==> src/rtl/branch_pkg.sv <==
// Shared branch definitions: BrOp codes, 2-bit BHT counter states, helpers.
// Imported by the comparator and by the predictor top.
package branch_pkg;

  localparam logic [4:0] BR_EQ  = 5'b01000;
  localparam logic [4:0] BR_NE  = 5'b01001;
  localparam logic [4:0] BR_LT  = 5'b01100;
  localparam logic [4:0] BR_GE  = 5'b01101;
  localparam logic [4:0] BR_LTU = 5'b01110;
  localparam logic [4:0] BR_GEU = 5'b01111;

  localparam int PC_W = 64;

  typedef enum logic [1:0] {
    SNT = 2'd0,
    WNT = 2'd1,
    WT  = 2'd2,
    ST  = 2'd3
  } cnt_state_e;

  // Word address; callers keep the low IDX_W bits as the table index.
  function automatic logic [PC_W-1:0] bht_index(
    input logic [PC_W-1:0] pc
  );
    return pc >> 2;
  endfunction

  function automatic cnt_state_e cnt_next(
    input cnt_state_e s,
    input logic       taken
  );
    cnt_state_e n;
    n = s;
    unique case (s)
      SNT: n = taken ? WNT : SNT;
      WNT: n = taken ? WT  : SNT;
      WT:  n = taken ? ST  : WNT;
      ST:  n = taken ? ST  : WT;
      default: n = WNT;
    endcase
    return n;
  endfunction

  function automatic logic cnt_pred(input cnt_state_e s);
    return s >= WT;
  endfunction

endpackage

==> src/rtl/branch_cmp.sv <==
// Combinational BrOp decode and operand compare.
// Flags jumps and the six conditional branch codes separately.
module branch_cmp
  import branch_pkg::*;
#(
  parameter int XLEN = 32
) (
  input  logic [4:0]      brop,
  input  logic [XLEN-1:0] rs1,
  input  logic [XLEN-1:0] rs2,
  output logic            taken,
  output logic            is_jump,
  output logic            is_cond
);

  logic eq, lt, ltu;

  assign eq  = rs1 == rs2;
  assign lt  = $signed(rs1) < $signed(rs2);
  assign ltu = rs1 < rs2;

  always_comb begin
    taken   = 1'b0;
    is_jump = 1'b0;
    is_cond = 1'b0;
    unique case (1'b1)
      brop[4]: begin
        taken   = 1'b1;
        is_jump = 1'b1;
      end
      brop == BR_EQ: begin
        taken   = eq;
        is_cond = 1'b1;
      end
      brop == BR_NE: begin
        taken   = !eq;
        is_cond = 1'b1;
      end
      brop == BR_LT: begin
        taken   = lt;
        is_cond = 1'b1;
      end
      brop == BR_GE: begin
        taken   = !lt;
        is_cond = 1'b1;
      end
      brop == BR_LTU: begin
        taken   = ltu;
        is_cond = 1'b1;
      end
      brop == BR_GEU: begin
        taken   = !ltu;
        is_cond = 1'b1;
      end
      default: ;
    endcase
  end

endmodule

==> src/rtl/branch_predict_unit.sv <==
// Bimodal BHT predictor with EX-stage resolve, registered redirect
// and saturating branch/mispredict counters.
module branch_predict_unit
  import branch_pkg::*;
#(
  parameter int XLEN        = 32,
  parameter int BHT_ENTRIES = 64,
  parameter int CNT_W       = 32
) (
  input  logic             clk,
  input  logic             rst_n,
  input  logic [XLEN-1:0]  f_pc,
  output logic             f_pred_taken,
  input  logic             ex_valid,
  input  logic [XLEN-1:0]  ex_pc,
  input  logic [4:0]       ex_brop,
  input  logic [XLEN-1:0]  ex_rs1,
  input  logic [XLEN-1:0]  ex_rs2,
  input  logic [XLEN-1:0]  ex_target,
  input  logic             ex_pred_taken,
  output logic             redirect_valid,
  output logic [XLEN-1:0]  redirect_pc,
  output logic             br_taken,
  output logic [CNT_W-1:0] branch_cnt,
  output logic [CNT_W-1:0] mispredict_cnt
);

  localparam int IDX_W = $clog2(BHT_ENTRIES);

  cnt_state_e bht [BHT_ENTRIES];

  logic [PC_W-1:0]  f_word;
  logic [PC_W-1:0]  ex_word;
  logic [IDX_W-1:0] f_idx;
  logic [IDX_W-1:0] ex_idx;

  logic taken, is_jump, is_cond;
  logic qual, mispredict, counted;

  assign f_word  = bht_index(PC_W'(f_pc));
  assign ex_word = bht_index(PC_W'(ex_pc));
  assign f_idx   = f_word[IDX_W-1:0];
  assign ex_idx  = ex_word[IDX_W-1:0];

  assign f_pred_taken = cnt_pred(bht[f_idx]);

  branch_cmp #(
    .XLEN(XLEN)
  ) u_cmp (
    .brop    (ex_brop),
    .rs1     (ex_rs1),
    .rs2     (ex_rs2),
    .taken   (taken),
    .is_jump (is_jump),
    .is_cond (is_cond)
  );

  // Op right after a redirect is on the wrong path and is dropped.
  assign qual       = ex_valid && !redirect_valid;
  assign mispredict = qual && (taken != ex_pred_taken);
  assign counted    = qual && (is_jump || is_cond);

  always_ff @(posedge clk or negedge rst_n) begin
    if (!rst_n) begin
      for (int i = 0; i < BHT_ENTRIES; i++) begin
        bht[i] <= WNT;
      end
    end else if (qual && is_cond) begin
      bht[ex_idx] <= cnt_next(bht[ex_idx], taken);
    end
  end

  always_ff @(posedge clk or negedge rst_n) begin
    if (!rst_n) begin
      redirect_valid <= 1'b0;
      redirect_pc    <= '0;
      br_taken       <= 1'b0;
    end else begin
      redirect_valid <= mispredict;
      if (mispredict) begin
        redirect_pc <= taken ? ex_target : ex_pc + XLEN'(4);
      end
      if (qual) begin
        br_taken <= taken;
      end
    end
  end

  always_ff @(posedge clk or negedge rst_n) begin
    if (!rst_n) begin
      branch_cnt     <= '0;
      mispredict_cnt <= '0;
    end else begin
      if (counted && branch_cnt != '1) begin
        branch_cnt <= branch_cnt + CNT_W'(1);
      end
      if (mispredict && mispredict_cnt != '1) begin
        mispredict_cnt <= mispredict_cnt + CNT_W'(1);
      end
    end
  end

endmodule

==> config.mk <==
export PLATFORM = ihp-sg13g2
export DESIGN_NAME = branch_predict_unit
export DESIGN_NICKNAME = d
export VERILOG_FILES = /design/src/rtl/branch_pkg.sv /design/src/rtl/branch_cmp.sv /design/src/rtl/branch_predict_unit.sv
export SDC_FILE = /design/constraint.sdc
export NUM_CORES = 1
export LEC_CHECK = 0
export ABC_CLOCK_PERIOD_IN_PS = 3200
export BUFFER_PORTS_ARGS = -buffer_cell sg13g2_buf_2
export CORE_MARGIN = 18
export CORE_UTILIZATION = 55
export DETAILED_ROUTE_END_ITERATION = 16
export PLACE_DENSITY = 0.79
export SETUP_SLACK_MARGIN = 0.02
export SLEW_MARGIN = 10
export SYNTH_ARGS = -nofsm -noshare
export SYNTH_HDL_FRONTEND = slang
export SYNTH_SLANG_ARGS = --single-unit
export TNS_END_PERCENT = 5
==> constraint.sdc <==
create_clock -name clk -period 3.2 [get_ports clk]
set_clock_uncertainty 0.15 [all_clocks]
set_input_delay 0.64 -clock clk [delete_from_list [all_inputs] [get_ports clk]]
set_output_delay 0.64 -clock clk [all_outputs]
set_load 0.03 [all_outputs]
==> ihp-sg13g2_excerpts/config.mk <==
# From ihp-sg13g2/config.mk (excerpt)
# The design's config.mk overrides what is set with ?=.
export DONT_USE_CELLS += \
sg13g2_lgcp_1 \
sg13g2_sighold \
sg13g2_slgcp_1 \
sg13g2_dfrbp_2
export MIN_ROUTING_LAYER    ?= Metal2
export MAX_ROUTING_LAYER    ?= Metal5
==> ihp-sg13g2_excerpts/tech.lef <==
# From ihp-sg13g2/lef/sg13g2_tech.lef (excerpt)
LAYER Metal2
  TYPE ROUTING ;
  DIRECTION VERTICAL ;
  PITCH 0.48 ;
  WIDTH 0.20 ;
END Metal2
LAYER Metal3
  TYPE ROUTING ;
  DIRECTION HORIZONTAL ;
  PITCH 0.42 ;
  WIDTH 0.20 ;
END Metal3
LAYER Metal4
  TYPE ROUTING ;
  DIRECTION VERTICAL ;
  PITCH 0.48 ;
  WIDTH 0.20 ;
END Metal4
LAYER Metal5
  TYPE ROUTING ;
  DIRECTION HORIZONTAL ;
  PITCH 0.42 ;
  WIDTH 0.20 ;
END Metal5
# From ihp-sg13g2/lef/sg13g2_stdcell.lef (excerpt)
SITE CoreSite
  CLASS CORE ;
  SIZE 0.48 BY 3.78 ;
END CoreSite
==> ihp-sg13g2_excerpts/setRC.tcl <==
# From ihp-sg13g2/setRC.tcl (excerpt)
# Resistance in kohm and capacitance in pF, per um of wire. Final timing uses extracted values instead.
set_layer_rc -layer Metal2 -resistance 2.53519E-03 -capacitance 1.69121E-04
set_layer_rc -layer Metal3 -resistance 1.54329E-03 -capacitance 1.82832E-04
set_layer_rc -layer Metal4 -resistance 6.31424E-04 -capacitance 1.66454E-04
set_layer_rc -layer Metal5 -resistance 6.84051E-04 -capacitance 8.57431E-05
set_wire_rc -signal -resistance 2.07259E-03 -capacitance 1.73072E-04
set_wire_rc -clock -resistance 2.48603E-03 -capacitance 1.44812E-04
==> ihp-sg13g2_excerpts/cells.lib <==
/* An excerpt, not the whole library; the values are those that the flow read. It holds, for a
   selection of cell families, the type with the most instances after synthesis. Some cells of the
   worst setup path after layout are included. Delay tables are given for some arcs of that path,
   cut to the rows and columns near its slews and loads. Everything else is left out. */
/* ihp-sg13g2/lib/sg13g2_stdcell_typ_1p20V_25C.lib */
library (sg13g2_stdcell_typ_1p20V_25C) {
  delay_model : table_lookup;
  capacitive_load_unit (1,pf);
  leakage_power_unit : "1pW";
  time_unit : "1ns";
  voltage_unit : "1V";
  nom_temperature : 25;
  nom_voltage : 1.2;
  operating_conditions (sg13g2_stdcell_typ_1p20V_25C) {
    process : 1;
    temperature : 25;
    voltage : 1.2;
  }
  lu_table_template (TIMING_DELAY_7x7ds1) {
    variable_1 : input_net_transition;
    variable_2 : total_output_net_capacitance;
  }
  cell (sg13g2_buf_1) {
    area : 7.2576;
    cell_leakage_power : 110.317;
    pin (X) {
      direction : "output";
      function : "A";
      max_capacitance : 0.3;
      timing () {
        related_pin : "A";
        timing_sense : positive_unate;
        timing_type : combinational;
        cell_fall (TIMING_DELAY_7x7ds1) {
          index_1 ("0.0186, 0.0966");
          index_2 ("0.001, 0.0234, 0.039, 0.0648");
          values ( \
            "0.0526983, 0.107891, 0.142774, 0.200168", \
            "0.0854813, 0.142136, 0.177085, 0.234525" \
          );
        }
      }
    }
    pin (A) {
      direction : "input";
      capacitance : 0.00226339;
      rise_capacitance : 0.00229273;
      fall_capacitance : 0.00223405;
    }
  }
  cell (sg13g2_dfrbpq_1) {
    area : 48.9888;
    cell_leakage_power : 510.516;
    pin (Q) {
      direction : "output";
      function : "IQ";
      max_capacitance : 0.3;
    }
    pin (CLK) {
      direction : "input";
      capacitance : 0.00276968;
      rise_capacitance : 0.00296935;
      fall_capacitance : 0.00253673;
    }
    pin (D) {
      direction : "input";
      capacitance : 0.00141962;
      rise_capacitance : 0.00140953;
      fall_capacitance : 0.00142972;
    }
    pin (RESET_B) {
      direction : "input";
      capacitance : 0.00508666;
      rise_capacitance : 0.00509659;
      fall_capacitance : 0.00507838;
    }
    ff (IQ,IQN) {
      clear : "RESET_B'";
      clocked_on : "CLK";
      next_state : "D";
    }
  }
  cell (sg13g2_mux2_1) {
    area : 18.144;
    cell_leakage_power : 246.339;
    pin (X) {
      direction : "output";
      function : "(!S*A0)+(S*A1)";
      max_capacitance : 0.3;
    }
    pin (A0) {
      direction : "input";
      capacitance : 0.00278055;
      rise_capacitance : 0.00282301;
      fall_capacitance : 0.00273808;
    }
    pin (A1) {
      direction : "input";
      capacitance : 0.00288461;
      rise_capacitance : 0.0029269;
      fall_capacitance : 0.00284232;
    }
    pin (S) {
      direction : "input";
      capacitance : 0.00505031;
      rise_capacitance : 0.00509659;
      fall_capacitance : 0.00500403;
    }
  }
  cell (sg13g2_nand2_1) {
    area : 7.2576;
    cell_leakage_power : 81.2456;
    pin (Y) {
      direction : "output";
      function : "!(A*B)";
      max_capacitance : 0.3;
      timing () {
        related_pin : "A";
        timing_sense : negative_unate;
        timing_type : combinational;
        cell_rise (TIMING_DELAY_7x7ds1) {
          index_1 ("0.174, 0.3294, 0.6408");
          index_2 ("0.001, 0.0234, 0.039");
          values ( \
            "0.0541793, 0.163308, 0.213434", \
            "0.0673349, 0.215685, 0.278617", \
            "0.0822709, 0.29173, 0.37664" \
          );
        }
      }
    }
    pin (A) {
      direction : "input";
      capacitance : 0.00288593;
      rise_capacitance : 0.00292764;
      fall_capacitance : 0.00284422;
    }
    pin (B) {
      direction : "input";
      capacitance : 0.00297812;
      rise_capacitance : 0.00309603;
      fall_capacitance : 0.0028602;
    }
  }
  cell (sg13g2_nor2_1) {
    area : 7.2576;
    cell_leakage_power : 82.9235;
    pin (Y) {
      direction : "output";
      function : "!(A+B)";
      max_capacitance : 0.3;
      timing () {
        related_pin : "A";
        timing_sense : negative_unate;
        timing_type : combinational;
        cell_fall (TIMING_DELAY_7x7ds1) {
          index_1 ("0.174, 0.3294");
          index_2 ("0.0234, 0.039, 0.0648");
          values ( \
            "0.158645, 0.202051, 0.265063", \
            "0.21205, 0.267323, 0.343777" \
          );
        }
      }
    }
    pin (A) {
      direction : "input";
      capacitance : 0.00304068;
      rise_capacitance : 0.00301218;
      fall_capacitance : 0.00306918;
    }
    pin (B) {
      direction : "input";
      capacitance : 0.00291906;
      rise_capacitance : 0.00299277;
      fall_capacitance : 0.00284534;
    }
  }
  cell (sg13g2_o21ai_1) {
    area : 9.072;
    pin (Y) {
      direction : "output";
      function : "!((A1+A2)*B1)";
      max_capacitance : 0.3;
      timing () {
        related_pin : "A1";
        timing_sense : negative_unate;
        timing_type : combinational;
        cell_fall (TIMING_DELAY_7x7ds1) {
          index_1 ("0.0966, 0.174");
          index_2 ("0.001, 0.0234");
          values ( \
            "0.0732122, 0.176555", \
            "0.089886, 0.206298" \
          );
        }
      }
    }
    pin (A1) {
      direction : "input";
      capacitance : 0.00337155;
      rise_capacitance : 0.00346418;
      fall_capacitance : 0.00327892;
    }
    pin (A2) {
      direction : "input";
      capacitance : 0.0033406;
      rise_capacitance : 0.00352754;
      fall_capacitance : 0.00315366;
    }
    pin (B1) {
      direction : "input";
      capacitance : 0.00320963;
      rise_capacitance : 0.00329962;
      fall_capacitance : 0.00311964;
    }
  }
}
# --- Use of the excerpt's cells after synthesis ---
synth_cell_usage:
  columns: ["cell", "count", "total_area_um2"]
  rows:
  - ["dfrbpq_1", 226, 11071.5]
  - ["mux2_1", 183, 3320.4]
  - ["buf_1", 124, 899.9]
  - ["nor2_1", 124, 899.9]
  - ["nand2_1", 97, 704.0]
  - ["o21ai_1", 75, 680.4]
  - ["other types (29)", 790, 9229.1]
  - ["total", 1619, 26805.2]

# --- Slew, load and delay along the final worst setup path ---
# Extracted parasitics: loads include the wires, and delays are computed at the effective capacitance, not at the whole load.
layout_path_start:
  path_type: "input port to flip-flop"
  port_arrival_ns: 0.6400
layout_path_arcs:
  columns: ["cell", "arc", "edge_in_out", "wire_delay_in_ns", "in_slew_ns", "load_pF", "cell_delay_ns", "t_out_ns"]
  rows:
  - ["buf_2", "A to X", "rise to rise", 0.0001, 0.0002, 0.0527, 0.1242, 0.7642]
  - ["buf_1", "A to X", "rise to rise", 0.0022, 0.1140, 0.0621, 0.2612, 1.0277]
  - ["nor2_1", "A to Y", "rise to fall", 0.0004, 0.2568, 0.0259, 0.1948, 1.2228]
  - ["a221oi_1", "A2 to Y", "fall to rise", 0.0005, 0.1351, 0.0063, 0.2073, 1.4306]
  - ["o21ai_1", "A1 to Y", "rise to fall", 0.0001, 0.1475, 0.0075, 0.1167, 1.5474]
  - ["a22oi_1", "B1 to Y", "fall to rise", 0.0001, 0.0737, 0.0085, 0.1240, 1.6716]
  - ["o21ai_1", "B1 to Y", "rise to fall", 0.0001, 0.1121, 0.0030, 0.0642, 1.7359]
  - ["a221oi_1", "C1 to Y", "fall to rise", 0.0000, 0.0468, 0.0145, 0.1724, 1.9083]
  - ["nand4_1", "D to Y", "rise to fall", 0.0002, 0.2391, 0.0192, 0.2938, 2.2024]
  - ["nand2_1", "A to Y", "fall to rise", 0.0003, 0.2458, 0.0038, 0.0760, 2.2786]
  - ["a21oi_1", "A2 to Y", "rise to fall", 0.0000, 0.0635, 0.0324, 0.1966, 2.4753]
  - ["buf_2", "A to X", "fall to fall", 0.0003, 0.1978, 0.0375, 0.1778, 2.6534]
  - ["buf_1", "A to X", "fall to fall", 0.0012, 0.0737, 0.0389, 0.1665, 2.8211]
  - ["mux2_1", "A0 to X", "fall to fall", 0.0004, 0.1255, 0.0052, 0.1518, 2.9733]
layout_path_end:
  t_arrival_ns: 2.9734
  t_required_ns: 3.2223
  slack_ns: 0.2489

==> flow_summary.yaml <==
outcome:
  status: "finished, final reports clean"
critical_path:
  path_class: "in -> reg"
  cpLargestDelayFamily: "compound AO/OA/AOI/OAI gates"
  cp_data_arrival_time_ns: 2.97
  ff2ff_path_depth: 11
  critPathLaunchType: "input port"
  crit_required_ns: 3.22
  cp.depth: 14
  end_kind: "flip-flop"
  cpPeakStageDelay_ns: 0.29
  cp_slowest_cell: "nand4_1"
  crit_chain: "buf_2, buf_1, nor2_1, a221oi_1, o21ai_1, a22oi_1, o21ai_1, a221oi_1, nand4_1, nand2_1, a21oi_1, buf_2, buf_1, mux2_1"
  critical_path_buf_inv_count: 4
  crit_fanout: 8
sta:
  max_slew_margin_pct: 79.37
  finalSetupViolations: 0
  finalCritPeriodShare_pct: 92.22
  max_freq_mhz: 338.9
  holdWs_ns: 0.1366
  worst_slew_pin_slew_ns: 0.5172
  period_needed_ns: 2.951
  rsz0062_at_grt: "no"
  final-hold-violation-count: 0
  setup_ws_ns: 0.2489
  maxSlewViolCount: 0
  fanout_violations: 0
global_routing:
  grt_pass1_vias: 12875
  antenna_found_initial: 0
  grt_usage_pct: 11.54
  grt_pass1_wl_um: 89980
  grt_overflow_total: 0
  grt_max_degree: 9
die:
  n_tap_cell: 0
  die_area_sq_um: 65930
  fp.coreArea_sq_um: 48300
  num_io_pins: 268
  die_y_um: 256.8
  die_width_um: 256.8
  start_util_pct: 55.50
  fp-row-count: 58
power_and_ir_drop:
  intPower_uw: 6362
  comb_power_share_pct: 14.9
  p_per_area_nw_per_um2: 266.5
  power.switching_uw: 1735
  p_leak_uw: 1.307
  clockPowerShare_pct: 31.6
  power_switching_share_pct: 21.43
  p_seq_share_pct: 53.5
  ir_worst_vdd_mv: 8.835
place:
  gp_congestion: 0.6082
  pre_cts_ws_ns: -0.06408
  hpwl_um: 46900
  dp_cells: 1860
  port_buffers: 241
yosys:
  synth_nets: 1788
  yosysSeqAreaShare_pct: 41.30
  ys_ff_latch: 226
  synth_area_sq_um: 26810
  yosysUniqueCellTypes: 35
  yosysWarnings: 1
  syn_inst: 1619
  syn_avg_cell_area_sq_um: 16.56
drt:
  antenna_left: 0
  wl_per_cell_um: 31.23
  drcViolationCount: 0
  via_per_inst: 6.738
  drtPass1Iterations: 5
  wl_um: 59390
  drt_iter0_markers: 747
  vias: 12816
worst_hold_path:
  hp-class: "reg -> reg"
  whs_path_depth: 1
clock_network:
  clock-sinks: 226
  htree_num_levels: 3
  insertion_delay_ns: 0.30
  root_buffer: "buf_8"
  cts_resized: 0
  clkTransAtPathRegs_ns: 0.02
  cts_setup_buffers: 0
  numCtsBuffers: 38
  hold_buffers: 0
  cts_buffer_depth: 3
  cts_tree: "built"
finish:
  final_layout_size_suffix_gt1_share_pct: 16.56
  area_delta_synth_final_pct: 13.37
  nets: 2069
  mostFrequentLayoutCells: "261 x buf_2, 226 x dfrbpq_1, 183 x mux2_1"
  n_antenna_cell: 0
  stdcell_count: 1902
  final_common_cell: "buf_2"
job:
  cap_viol_max_count: 0
## power by group through the flow
stage               clock network [uW]  registers (uW)  logic (uW)
global route                      2670            4360        1300
CTS                               2570            4330        1200
finish                            2560            4330        1210
detailed placement                   0            4360        1200
floorplan                            0            4480         616
global placement                     0            4350        1170
## final timing paths
check	startpoint	endpoint	slack, ns
worst max-delay path	ex_pc[2]	bht[119]$_DFFE_PN0P_	0.25
worst max register to register	mispredict_cnt[0]$_DFFE_PN0P_	mispredict_cnt[10]$_DFFE_PN0P_	0.58
min in group asynchronous	rst_n	redirect_pc[31]$_DFFE_PN0P_	0.47
worst min register to register	branch_cnt[13]$_DFFE_PN0P_	branch_cnt[13]$_DFFE_PN0P_	0.14
max in group asynchronous	rst_n	bht[34]$_DFFE_PN1P_	1.57
worst min-delay path	branch_cnt[13]$_DFFE_PN0P_	branch_cnt[13]$_DFFE_PN0P_	0.14
## kinds of logic (layout without fill, tap and decap cells)
family	Yosys count	after routing	synth area share, %
and+or+nand+nor	647	647	21.71
buffers and inverters	241	524	7.534
xor gates and xnor gates	105	105	5.686
AOI/OAI and AO/OA	188	188	7.253
DFF	226	226	41.30
muxes	212	212	16.51
## final cells by class
class	count	area, sq um
multi-input cells	1152	13720
fillers	2410	17910
clock buffers	42	1709
repair buffers	420	3553
flip-flops and latches	226	11070
inverters	62	337.5
## worst reg2reg max path, stage delays in order, from the launching register on
cell and delay (ns):
dfrbpq_1 0.25, and4_1 0.25, nand4_1 0.22, nor4_2 0.21
nand3_1 0.20, nor4_2 0.23, and4_1 0.28, and3_2 0.24
buf_1 0.16, nor3_1 0.07, mux2_1 0.13, xor2_1 0.10
## routing by layer
layer,GRT usage [%],wire (um)
Metal5,0.04735,133
Metal4,0.3819,2861
Metal3,19.18,27300
Metal2,27.40,29100
## Yosys cell counts
library cell | number | share of area [%]
buf_4 | 8 | 0.43
buf_2 | 35 | 1.2
or4_1 | 3 | 0.16
nor2b_1 | 37 | 1.3
or2_1 | 19 | 0.64
a21o_1 | 21 | 1.0
nand2b_1 | 71 | 2.4
nand3_1 | 59 | 2.0
and4_1 | 13 | 0.70
buf_16 | 3 | 0.51
nor4_1 | 44 | 1.8
buf_8 | 9 | 0.79
a221oi_1 | 23 | 1.2
a21oi_1 | 48 | 1.6
nor3_2 | 2 | 0.12
nand2_1 | 97 | 2.6
a22oi_1 | 21 | 0.85
buf_1 | 124 | 3.4
nor3_1 | 96 | 3.2
and3_2 | 1 | 0.047
or3_1 | 1 | 0.047
o21ai_1 | 75 | 2.5
nor4_2 | 4 | 0.32
nor2_1 | 124 | 3.4
nor2_2 | 1 | 0.041
xnor2_1 | 78 | 4.2
mux2_1 | 183 | 12
mux4_1 | 29 | 4.1
xor2_1 | 27 | 1.5
nand3b_1 | 2 | 0.095
nand4_1 | 49 | 2.0
dfrbpq_1 | 226 | 41
and2_1 | 20 | 0.68
inv_1 | 62 | 1.3
and3_1 | 4 | 0.19
## sequential cells by signal, indices dropped and copies added, names as in the netlist
signal,flops
mispredict_cnt,32
bht,128
redirect_pc,32
branch_cnt,32
redirect_valid,1
br_taken,1
## through the flow
step           power, uW  area [sq um]  util [%]  TNS (ns)
2_1_floorplan       5097         26810         -         0
3_3_place_gp        5517         28680     59.37    -1.428
3_5_place_dp        5552         28680     59.37    -2.469
4_1_cts             8096         30390     62.91         0
5_1_grt             8319         30390     62.92         0
6_report            8099         30390     62.92         0
(Power assumes the default switching activity.)
